### src/rtl/dio_pkg.sv
// Shared definitions for the DIO target: FSM state type, IO map constants and status bit positions.
package dio_pkg;

    typedef enum logic {
        ST_IDLE   = 1'b0,
        ST_ACCESS = 1'b1
    } dio_state_t;

    localparam int          NUM_SCRATCH      = 8;
    localparam int          STATUS_W         = 2;
    localparam logic [15:0] IO_SCRATCH_LAST  = 16'h0007;
    localparam logic [15:0] IO_STATUS_ADDR   = 16'h0008;
    localparam logic [15:0] IO_COUNTER_ADDR  = 16'h0009;

    localparam int STAT_TIMEOUT_BIT   = 0;
    localparam int STAT_COLLISION_BIT = 1;

    function automatic logic is_scratch(input logic [15:0] addr);
        return addr <= IO_SCRATCH_LAST;
    endfunction

endpackage

### src/rtl/dio_io_regs.sv
// IO-space register file: eight scratch registers, sticky status (write-1-to-clear) and a free-running counter.
module dio_io_regs
    import dio_pkg::*;
(
    input  logic        clk,
    input  logic        rst_n,
    input  logic [15:0] io_addr,
    input  logic        wr_en,
    input  logic [15:0] wr_data,
    input  logic        set_timeout,
    input  logic        set_collision,
    output logic [15:0] rd_data
);

    logic [15:0]         scratch_q [NUM_SCRATCH];
    logic [STATUS_W-1:0] status_reg;
    logic [STATUS_W-1:0] status_next;
    logic [STATUS_W-1:0] status_clr;
    logic [15:0]         count_reg;
    logic [15:0]         count_next;
    logic                wr_scratch;
    logic                wr_status;
    logic                wr_count;

    assign wr_scratch = wr_en && is_scratch(io_addr);
    assign wr_status  = wr_en && (io_addr == IO_STATUS_ADDR);
    assign wr_count   = wr_en && (io_addr == IO_COUNTER_ADDR);

    genvar gi;
    generate
        for (gi = 0; gi < NUM_SCRATCH; gi++) begin : g_scratch
            logic [15:0] value_reg;

            always_ff @(posedge clk) begin
                if (!rst_n) begin
                    value_reg <= '0;
                end else if (wr_scratch && (io_addr[2:0] == 3'(gi))) begin
                    value_reg <= wr_data;
                end
            end

            assign scratch_q[gi] = value_reg;
        end
    endgenerate

    // A set event in the same cycle as a clear keeps the bit set.
    always_comb begin
        status_clr  = wr_status ? wr_data[STATUS_W-1:0] : '0;
        status_next = status_reg & ~status_clr;
        if (set_timeout) begin
            status_next[STAT_TIMEOUT_BIT] = 1'b1;
        end
        if (set_collision) begin
            status_next[STAT_COLLISION_BIT] = 1'b1;
        end
    end

    assign count_next = wr_count ? wr_data : (count_reg + 16'd1);

    always_ff @(posedge clk) begin
        if (!rst_n) begin
            status_reg <= '0;
            count_reg  <= '0;
        end else begin
            status_reg <= status_next;
            count_reg  <= count_next;
        end
    end

    // Counter reads return the value the counter holds in the cycle the
    // captured read data becomes visible, so it tracks live time.
    always_comb begin
        rd_data = '0;
        if (is_scratch(io_addr)) begin
            rd_data = scratch_q[io_addr[2:0]];
        end else if (io_addr == IO_STATUS_ADDR) begin
            rd_data = {{(16 - STATUS_W){1'b0}}, status_reg};
        end else if (io_addr == IO_COUNTER_ADDR) begin
            rd_data = count_next;
        end
    end

endmodule

### src/rtl/dio_target.sv
// CPU data/IO target: IO requests served from the local register file, data requests
// forwarded to an external memory port with a bounded wait and error-data abort.
module dio_target
    import dio_pkg::*;
#(
    parameter int          MEM_TIMEOUT = 255,
    parameter logic [15:0] ERR_DATA    = 16'hFFFF
) (
    input  logic        clk,
    input  logic        rst_n,
    input  logic        data_ren,
    input  logic        data_wren,
    input  logic        IO_ren,
    input  logic        IO_wren,
    input  logic [31:0] data_address,
    input  logic [15:0] IO_address,
    input  logic [15:0] DIO_out,
    output logic [15:0] DIO_in,
    output logic        data_hazard,
    output logic        mem_req,
    output logic        mem_we,
    output logic [31:0] mem_addr,
    output logic [15:0] mem_wdata,
    input  logic [15:0] mem_rdata,
    input  logic        mem_ack
);

    localparam int                WAIT_W    = (MEM_TIMEOUT > 1) ? $clog2(MEM_TIMEOUT + 1) : 1;
    localparam logic [WAIT_W-1:0] WAIT_LAST = WAIT_W'(MEM_TIMEOUT - 1);

    dio_state_t        state_reg;
    dio_state_t        state_next;
    logic [WAIT_W-1:0] wait_cnt_reg;
    logic [15:0]       dio_in_reg;
    logic              mem_we_reg;
    logic [31:0]       mem_addr_reg;
    logic [15:0]       mem_wdata_reg;

    logic              data_req;
    logic              io_idle;
    logic              io_ren_ok;
    logic              io_wren_ok;
    logic              collision;
    logic              timeout;
    logic [15:0]       io_rdata;

    assign data_req   = data_ren | data_wren;
    assign io_idle    = (state_reg == ST_IDLE) && !data_req;
    assign io_ren_ok  = io_idle && IO_ren;
    assign io_wren_ok = io_idle && IO_wren;
    assign collision  = (state_reg == ST_IDLE) && data_req && (IO_ren || IO_wren);
    assign timeout    = (state_reg == ST_ACCESS) && !mem_ack && (wait_cnt_reg == WAIT_LAST);

    dio_io_regs u_io_regs (
        .clk          (clk),
        .rst_n        (rst_n),
        .io_addr      (IO_address),
        .wr_en        (io_wren_ok),
        .wr_data      (DIO_out),
        .set_timeout  (timeout),
        .set_collision(collision),
        .rd_data      (io_rdata)
    );

    always_ff @(posedge clk) begin
        if (!rst_n) begin
            state_reg <= ST_IDLE;
        end else begin
            state_reg <= state_next;
        end
    end

    always_comb begin
        state_next  = state_reg;
        mem_req     = 1'b0;
        data_hazard = 1'b0;
        case (state_reg)
            ST_IDLE: begin
                if (data_req) begin
                    state_next = ST_ACCESS;
                end
            end
            ST_ACCESS: begin
                mem_req     = 1'b1;
                data_hazard = 1'b1;
                if (mem_ack || timeout) begin
                    state_next = ST_IDLE;
                end
            end
            default: state_next = ST_IDLE;
        endcase
    end

    // A simultaneous data_ren/data_wren is a write, which data_wren alone decides.
    always_ff @(posedge clk) begin
        if (!rst_n) begin
            wait_cnt_reg  <= '0;
            dio_in_reg    <= '0;
            mem_we_reg    <= 1'b0;
            mem_addr_reg  <= '0;
            mem_wdata_reg <= '0;
        end else begin
            case (state_reg)
                ST_IDLE: begin
                    if (data_req) begin
                        mem_addr_reg  <= data_address;
                        mem_wdata_reg <= DIO_out;
                        mem_we_reg    <= data_wren;
                        wait_cnt_reg  <= '0;
                    end else if (io_ren_ok) begin
                        dio_in_reg <= io_rdata;
                    end
                end
                ST_ACCESS: begin
                    if (mem_ack) begin
                        if (!mem_we_reg) begin
                            dio_in_reg <= mem_rdata;
                        end
                    end else if (timeout) begin
                        if (!mem_we_reg) begin
                            dio_in_reg <= ERR_DATA;
                        end
                    end else begin
                        wait_cnt_reg <= wait_cnt_reg + WAIT_W'(1);
                    end
                end
                default: ;
            endcase
        end
    end

    assign DIO_in    = dio_in_reg;
    assign mem_we    = mem_we_reg;
    assign mem_addr  = mem_addr_reg;
    assign mem_wdata = mem_wdata_reg;

endmodule

### config.mk
export PLATFORM = ihp-sg13g2
export DESIGN_NAME = dio_target
export DESIGN_NICKNAME = d
export VERILOG_FILES = /design/src/rtl/dio_pkg.sv /design/src/rtl/dio_io_regs.sv /design/src/rtl/dio_target.sv
export SDC_FILE = /design/constraint.sdc
export NUM_CORES = 1
export LEC_CHECK = 0
export BUFFER_PORTS_ARGS = -buffer_cell sg13g2_buf_2
export CAP_MARGIN = 5
export CELL_PAD_IN_SITES_DETAIL_PLACEMENT = 1
export CELL_PAD_IN_SITES_GLOBAL_PLACEMENT = 1
export CORE_UTILIZATION = 49
export DETAILED_ROUTE_END_ITERATION = 12
export PLACE_DENSITY_LB_ADDON = 0.2
export REMOVE_ABC_BUFFERS = 1
export SYNTH_ARGS = -nofsm -noshare
export SYNTH_HDL_FRONTEND = slang
export SYNTH_SLANG_ARGS = --single-unit
### constraint.sdc
create_clock -name clk -period 2.7 [get_ports clk]
set_input_delay 0.135 -clock clk [delete_from_list [all_inputs] [get_ports clk]]
set_output_delay 0.135 -clock clk [all_outputs]
set_load 0.01 [all_outputs]
**Yosys cells after proc, flatten, opt, wreduce, memory -nomap -nowiden**

Index checks and enable logic that the tools add are counted.

- Add/subtract/negate cells: 2
- $lt $le $gt $ge: 2
- Eq/ne operators: 17
- Multiplexer cells: 25
- Bitwise gates (word level): 5
- Reduce and logical (&&, ||, !) cells: 26

Operator list:

| operator | number |
|---|---|
| $mux W16 | 12 |
| $bmux W16 S3 | 1 |
| $eq A16 B4 Y1 const B | 2 |
| $pmux W16 S2 | 1 |
| $mux W8 | 3 |
| $logic_and A1 B1 Y1 | 18 |
| $add A16 B1 Y16 const B | 1 |
| $le A16 B3 Y1 const B | 1 |
| $pmux W8 S2 | 1 |
| $eq A3 B3 Y1 const B | 4 |
| $ne A2 B2 Y1 const B | 6 |
| $add A8 B1 Y8 const B | 1 |
| $eq A8 B8 Y1 const B | 1 |
| $eq A3 B2 Y1 const B | 2 |
| $mux W1 | 5 |
| $ge A4 B4 Y1 const B | 1 |
| $not A3 Y4 | 1 |
| $reduce_and A4 Y1 | 1 |
| $eq A3 B1 Y1 const B | 1 |
| $logic_not A3 Y1 | 1 |
| $ne A3 B2 Y1 const B | 1 |
| $reduce_and A3 Y1 | 1 |
| $and A2 B2 Y2 | 1 |
| $logic_not A1 Y1 | 2 |
| other kinds (7) | 8 |

- Bits in registers: 220
- Input port bits: 87
- Output and inout bits: 67
- Logic and storage cells: 93

**Longest topological paths before layout**

Gate-level depths: netlist (run 1).

- Depth after elaboration: 12
- Depth in mapped cells: 10
- Gate-level depth less buffers: 6

**By module**

Synthesis (run 1) repeated with hierarchy kept, for this count alone.

- Cell total of the unflattened synthesis: 1098
- Area total of the unflattened synthesis: 21286.4 sq um

By module, submodules not included:

| module | times used | cells each | area an instance (sq um) | sequential area each (sq um) |
|---|---|---|---|---|
| dio_io_regs | 1 | 712 | 14874.3 | 7152.4 |
| dio_target | 1 | 386 | 6412.1 | 3625.2 |

**Worst setup path after synthesis (run 1)**

OpenSTA, ideal clock, no wires.

- Path kind: register -> register
- Start: register state_reg
- End: register dio_in_reg[2], in the netlist DIO_in[2]
- Library setup time: 0.127 ns
- Data arrival time: 1.142 ns
- Required time: 2.573 ns
- Setup slack: 1.431 ns
- Cell stages (with the launch flop): 10
- Path buffers: 3
- Period minus slack after synthesis: 1.269 ns
- Path through: dfrbpq_1 > buf_4 > inv_2 > nand3_1 > buf_4 > nor3_2 > buf_8 > mux2_1 > a221oi_1 > nor4_1

- Longest elaborated chain between the ends: 11
- Elaborated cells on any way between the ends: 19
- Classes of those cells: eq/ne: 4; mux: 7; bitwise: 1; reduce/logical: 7

RTL lines:

| element | line | RTL |
|---|---|---|
| start: declaration | dio_target.sv:31 | `dio_state_t state_reg;` |
| start signal: assignment | dio_target.sv:69 | `state_reg <= state_next;` |
| $not A1 Y1 (no source line) | n/a |  |
| $logic_and A1 B1 Y1 | dio_target.sv:48 | `assign io_idle = (state_reg == ST_IDLE) && !data_req;` |
| $logic_and A1 B1 Y1 | dio_target.sv:50 | `assign io_wren_ok = io_idle && IO_wren;` |
| $logic_and A1 B1 Y1 | dio_io_regs.sv:27 | `assign wr_count = wr_en && (io_addr == IO_COUNTER_ADDR);` |
| $mux W16 | dio_io_regs.sv:58 | `assign count_next = wr_count ? wr_data : (count_reg + 16'd1);` |
| $mux W16 | dio_io_regs.sv:78 | `end else if (io_addr == IO_COUNTER_ADDR) begin` |
| $mux W16 | dio_io_regs.sv:76 | `end else if (io_addr == IO_STATUS_ADDR) begin` |
| $mux W16 | dio_io_regs.sv:74 | `if (is_scratch(io_addr)) begin` |
| $mux W16 | dio_target.sv:110 | `end else if (io_ren_ok) begin` |
| $mux W16 | dio_target.sv:105 | `if (data_req) begin` |
| $pmux W16 S2 | dio_target.sv:103 | `case (state_reg)` |
| end signal: assignment | dio_target.sv:111 | `dio_in_reg <= io_rdata;` |
| end signal: assignment | dio_target.sv:117 | `dio_in_reg <= mem_rdata;` |
| end: declaration | dio_target.sv:34 | `logic [15:0] dio_in_reg;` |

Parallel ways exist; a longest one is shown, timed or not. The select of a mux whose other input is x is not followed.
A chain may end at the register's enable or synchronous reset.

**Final worst setup path (run 1)**

- Start: register state_reg
- End: register dio_in_reg[8], in the netlist DIO_in[8]

Same word-level chain as after synthesis.

==> impl_results.md, run 1 <==
* Status: finished, final reports clean
* Cell taking the most area after synthesis: dfrbpq_1
* Syn Inst Count at 1,059
* Register clock-pin slew on the reported worst setup and hold paths at 30 ps
* Gr usage total at 10.7%
* Flops & latches, synth at 220
* Die X at 236 um
* Final setup vio count at 0
* Routed Antenna Nets at 0
* GPL Wtd Cong at 0.446
* Relative slew margins at 79.5%
* Worst skew pair latency at 310 ps
* # diodes at 0
* Die H at 236 um
* Clock Path Buffers at 3
* Clock sinks at 220
* Setup crit start kind: flip-flop
* Worst hold path type: in2reg
* CTS Buf Count at 33
* Worst VDD drop at 6490 uV
* Total number of yosys warnings at 1
* Drt total wl at 45,200 um
* Sw power at 1270 uW
* Total I/O pin count at 154
* Top cells by count, synth: 220 x dfrbpq_1, 149 x nand2_1, 148 x o21ai_1
* Post-layout util at 61.3%
* Power Density at 316 nW/um2
* Leak at 0.946 uW
* Arr. time, crit path at 2090 ps
* Clock power share at 33.9%
* Netlist cell types at 36
* Fin nets at 1,590
* Max Slew Vio Count at 0
* Post-Syn Area at 19,700 um2
* Total power at 7620 uW
* Area of the core at 39,300 um2
* Largest net degree at the start of global routing at 9
* Top_reg_cell synth: dfrbpq_1
* Hold_ws at 20.3 ps
* RSZ-0062 raised after global routing: no
* Synthesized area per cell at 18.6 um2
* Crit end category: flip-flop
* Worst hold path cell count at 3
* FMAX at 513 MHz
* P_int at 6350 uW
* Pins over their fanout limit at 0
* CTS resizes at 0
* Flop pwr share at 59.6%
* Final Cycle Share at 72.2%
* Crit path kind: reg2reg
* TritonCTS clock tree: done
* Max reg flops at 128
* MaxCap Viol Count at 0
* Wire per inst at 30.1 um
* Seq/Total Area, Yosys at 54.6%
* Sw Ratio at 16.7%
* Well tap count at 0
* Ratio of cells with drive above 1 in the final layout at 13.8%
* Comb pwr share at 6.5%
* Count leader, synth: dfrbpq_1
* Crit Path Max Fanout at 8
* Drt drc at 0
* Share of the synthesized area in the top cell type at 54.6%
* Setup_tns at 0 ps
* Endpoints failing hold at 0
* GR Overflow Total at 0
* Worst-Margin Slew at 513 ps
* Area grow syn2layout at 22.3%
* Worst clock skew at 17.2 ps
* Top post-synthesis cells by area: dfrbpq_1 55%, o21ai_1 6.8%, nand3_1 6.5%
* Initial Utilization at 50.2%
* DIE AREA at 55,600 um2
* First-pass DRT Iterations at 4
* First-pass GRT wire length at 69,700 um
* H-tree levels at 2
* Initial antenna violation count at 0
* Vias at 8,878
* CP required at 2840 ps
* DR iter-0 viols at 465
* Vias in the first global route at 9,491
* Post-layout min period at 1950 ps
* PortBufs at 153
* Vias per cell at 5.91
* Num rows at 52
* DP HPWL at 35,100 um
* Clock root cell: buf_8
* Reg2reg path depth at 6
layer usage:
layer   GRT usage [%]  routed length, um
Metal3           16.4              19500
Metal5              0                  7
Metal2           27.3              25400
Metal4              0                323
final timing paths:
check	slack, ps	from	to
setup reg to reg	750	state_reg	DIO_in[8]
hold / removal	20	data_address[10]	mem_addr[10]
setup / recovery	750	state_reg	DIO_in[8]
hold reg to reg	290	u_io_regs.g_scratch[4].value_reg[3]	u_io_regs.g_scratch[4].value_reg[3]
layout make-up:
type,instances,area (um2)
repair buffers,288,2540
flip-flops and latches,220,10800
tie cells,220,1600
multi-input cells,727,7750
fillers,2474,15200
clock buffers,33,1390
inverters,13,72.6
clock inverters,1,10.9
cells by family after synthesis:
| group | after synthesis | share of synthesized area (%) |
|---|---|---|
| and+or+nand+nor | 407 | 17.7 |
| AOI/OAI and AO/OA | 243 | 11.8 |
| muxes | 57 | 8.37 |
| buffers and inverters | 111 | 6.09 |
| xor gates and xnor gates | 20 | 1.47 |
| other | 1 | 0.0368 |
| DFF | 220 | 54.6 |
cells in the final DEF (no fill, tap or decap), drive strengths merged:
cell type	netlist	layout
buf	98	304
dfrbpq	220	220
tiehi	1	220
nand2	153	153
o21ai	148	148
nand3	141	141
a21oi	70	70
nor2	42	42
mux4	31	31
mux2	26	26
a221oi	18	18
dlygate4sd3	0	17
nor3	17	17
inv	13	14
xnor2	12	12
nor2b	12	12
nor4	11	11
nand4	9	9
and2	9	9
xor2	8	8
nand2b	5	5
a22oi	4	4
and3	3	3
a21o	3	3
or2	2	2
and4	1	1
nand3b	1	1
or3	1	1
stage by stage:
step           cell area, um2  cells  setup slack [ps]
2_1_floorplan           20200   1180               312
3_3_place_gp            22500   1451               724
3_5_place_dp            22500   1451               631
4_1_cts                 24100   1500               764
5_1_grt                 24100   1502               593
6_report                24100   1502               752
power groups by stage:
| stage | combinational [uW] | clock (uW) | sequential (uW) |
|---|---|---|---|
| detailed placement | 470 | 0 | 4580 |
| finish | 495 | 2580 | 4540 |
| global placement | 463 | 0 | 4570 |
| floorplan | 208 | 0 | 4590 |
| CTS | 486 | 2590 | 4540 |
| global route | 544 | 2710 | 4550 |
worst max-delay path, cell delays in order, from the launching register on:
cell	delay, ps
dfrbpq_1	210
inv_2	100
nand3_1	360
a22oi_1	530
buf_1	300
o21ai_1	90
a221oi_1	190
timing repair:
| item | in CTS | in global routing |
|---|---|---|
| hold buffers | 15 | 2 |
| hold endpoints to repair | 15 | 2 |
| setup buffers | 0 | 0 |
No activity file was read; power rests on OpenSTA's default activity.
==> run 2: changes to the inputs <==
--- a/config.mk
+++ b/config.mk
@@ -9,7 +9,7 @@
 export CAP_MARGIN = 5
 export CELL_PAD_IN_SITES_DETAIL_PLACEMENT = 1
 export CELL_PAD_IN_SITES_GLOBAL_PLACEMENT = 1
-export CORE_UTILIZATION = 49
+export CORE_UTILIZATION = 47
 export DETAILED_ROUTE_END_ITERATION = 12
 export PLACE_DENSITY_LB_ADDON = 0.2
 export REMOVE_ABC_BUFFERS = 1
==> constraint.sdc (replaced) <==
create_clock -name clk -period 1.8 [get_ports clk]
set_input_delay 0.09 -clock clk [delete_from_list [all_inputs] [get_ports clk]]
set_output_delay 0.09 -clock clk [all_outputs]
set_load 0.01 [all_outputs]
==> run 2 against run 1 <==
- clock skew shrank 2.0 ps
- critical path depth up 3
- worst hold slack lost 4.4 ps
- cell count increased by 3.2%
- die area grew 3.6%
- non-clock buffer count up 48
- final area up 2.8%
- combinational power up 64%
- power is 51% higher
==> impl_results.md, run 2 (synthesis results as in run 1) <==
* Status: finished, final reports clean
* Crit Path Max Fanout at 8 (unchanged)
* Area of the core at 41,000 um2 (+4.1%)
* Pins over their fanout limit at 0 (unchanged)
* Gr usage total at 11.0% (+0.38 points)
* Worst path top cell family by delay: simple AND/OR/NAND/NOR gates
* Non-Filler Instances at 1,550 (+3.2%)
* Routed Antenna Nets at 0 (unchanged)
* Placed Instance Area at 22,800 um2 (+1.4%)
* # diodes at 0 (unchanged)
* Post-route cell area at 24,800 um2 (+2.8%)
* Fin nets at 1,638 (+3.0%)
* Max reg flops at 128 (unchanged)
* Crit path kind: in2reg
* Clock root cell: buf_8
* Well tap count at 0 (unchanged)
* Worst VDD drop at 16,600 uV (+160%)
* MaxCap Viol Count at 0 (unchanged)
* Drt drc at 0 (unchanged)
* Total I/O pin count at 154 (unchanged)
* Critical path's largest stage delay at 370 ps (-160 ps)
* First-pass DRT Iterations at 5 (+1)
* Arr. time, crit path at 1840 ps (-250 ps)
* Worst Setup Slack, final at 130 ps (-622 ps)
* Vias in the first global route at 9,735 (+2.6%)
* CP required at 1970 ps (-870 ps)
* Area grow syn2layout at 25.7%
* Most numerous cell on the critical path: buf_2
* H-tree levels at 2 (unchanged)
* TritonCTS clock tree: done
* Worst hold path type: in2reg
* Fill cell total of the finished layout at 2,634 (+6.5%)
* Setup crit start kind: input port
* Final Cycle Share at 92.8%
* Drt total wl at 48,400 um (+7.0%)
* Clock sinks at 220 (unchanged)
* Clock Path Buffers at 3 (unchanged)
* Most frequent cells in the layout: 220 x dfrbpq_1, 220 x tiehi, 185 x buf_2
* Num rows at 53 (+1.9%)
* Largest net degree at the start of global routing at 9 (unchanged)
* Crit end category: flip-flop
* Die X at 240 um (+1.8%)
* Endpoints failing hold at 0 (unchanged)
* Post-layout min period at 1670 ps
* Critical Path, Cell by Cell: dlygate4sd3_1, buf_2, nor2_2, nand3_1, nor3_2, buf_2, mux2_1, a221oi_1, nor4_1
* GPL Wtd Cong at 0.523 (+17%)
* Ratio of cells with drive above 1 in the final layout at 15.8% (+2.0 points)
* Placed cells at 1,477 (+1.8%)
* Vias per cell at 5.97 (+0.97%)
* Leak at 1.00 uW (+6.1%)
* Die H at 240 um (+1.8%)
* WP buf/inv at 3 (+1)
* DP HPWL at 36,800 um (+4.8%)
* DR iter-0 viols at 461 (-0.86%)
* Power Density at 464 nW/um2 (+47%)
* Wire per inst at 31.2 um (+3.7%)
* Vias at 9,251 (+4.2%)
* Initial Utilization at 48.2% (-2.0 points)
* GR Overflow Total at 0 (unchanged)
* Max Slew Vio Count at 0 (unchanged)
* Critical-path top delay cell: dlygate4sd3_1
* Final setup vio count at 0 (unchanged)
* Initial antenna violation count at 0 (unchanged)
* DIE AREA at 57,600 um2 (+3.6%)
* First-pass GRT wire length at 73,900 um (+6.1%)
* CTS Buf Count at 33 (unchanged)
* Worst skew pair latency at 310 ps (about the same)
* PortBufs at 153 (unchanged)
* Post-CTS setup buffers at 0 (unchanged)
* Register clock-pin slew on the reported worst setup and hold paths at 30 ps (about the same)
* Place WS at 145 ps (-486 ps)
* RSZ-0062 raised after global routing: no
* FMAX at 599 MHz
* Worst-Margin Slew at 351 ps (-162 ps)
* Worst clock skew at 15.2 ps (-2.00 ps)
* Relative slew margins at 86.0% (+6.5 points)
==> run 2: cell types whose count changed in the layout (fill, tap and decap cells not counted), sizes merged <==
cell	delta
buf	+26
dlygate4sd3	+22
==> run 2: area by class of cell <==
| cell class | count | area, um2 | area share, % |
|---|---|---|---|
| Clock buffer | 33 | 1390 | 5.59 |
| Clock inverter | 1 | 10.9 | 0.0439 |
| Inverter | 13 | 72.6 | 0.292 |
| Multi-Input combinational cell | 727 | 7750 | 31.2 |
| Sequential cell | 220 | 10800 | 43.4 |
| Tie cell | 220 | 1600 | 6.43 |
| Timing Repair Buffer | 336 | 3220 | 13.0 |
==> run 2: worst reg2reg max path: cells and delay by family (launching register included) <==
family	cells	stage delay, ps
flip-flops	1	250
buffers and inverters	2	250
multiplexers	1	190
AND/OR/NAND/NOR	3	620
AO/OA/AOI/OAI	1	160
==> run 2: report_power, final <==
| group | internal, uW | switching (uW) |
|---|---|---|
| Sequential | 6770 | 50.5 |
| Combinational | 339 | 471 |
| Clock | 2460 | 1430 |
| Total | 9560 | 1950 |
==> run 2: final timing paths <==
kind / cells past startpoint / startpoint / slack [ps] / endpoint
worst max-delay path: 9 / data_wren / 130 / DIO_in[2]
worst min-delay path: 3 / DIO_out[13] / 20 / mem_wdata[13]
worst max register to register: 7 / state_reg / 210 / DIO_in[2]
worst min register to register: 2 / u_io_regs.g_scratch[0].value_reg[11] / 290 / u_io_regs.g_scratch[0].value_reg[11]
==> run 2: per-layer routing <==
metal / track usage [%] / vias up / routed length, um
Metal1: - / 4743 / -
Metal5: 0 / - / 1
Metal3: 17.3 / 135 / 21600
Metal4: 0.296 / 4 / 997
Metal2: 27.6 / 4369 / 25800
==> run 2: through the flow <==
stage                     power, uW  util, %  hold slack [ps]  TNS, ps
after floorplan                7190        -              177   -36940
after global placement         7590     55.6              262        0
after detailed placement       7600     55.6              268        0
after CTS                     11500     60.5            0.395        0
after global routing          11800     60.6             2.87        0
final                         11500     60.6             15.9        0
==> run 2: what timing repair did <==
action	in CTS	in global routing
endpoints found under the hold margin	40	1
gates resized for setup	0	0
hold buffers	38	1
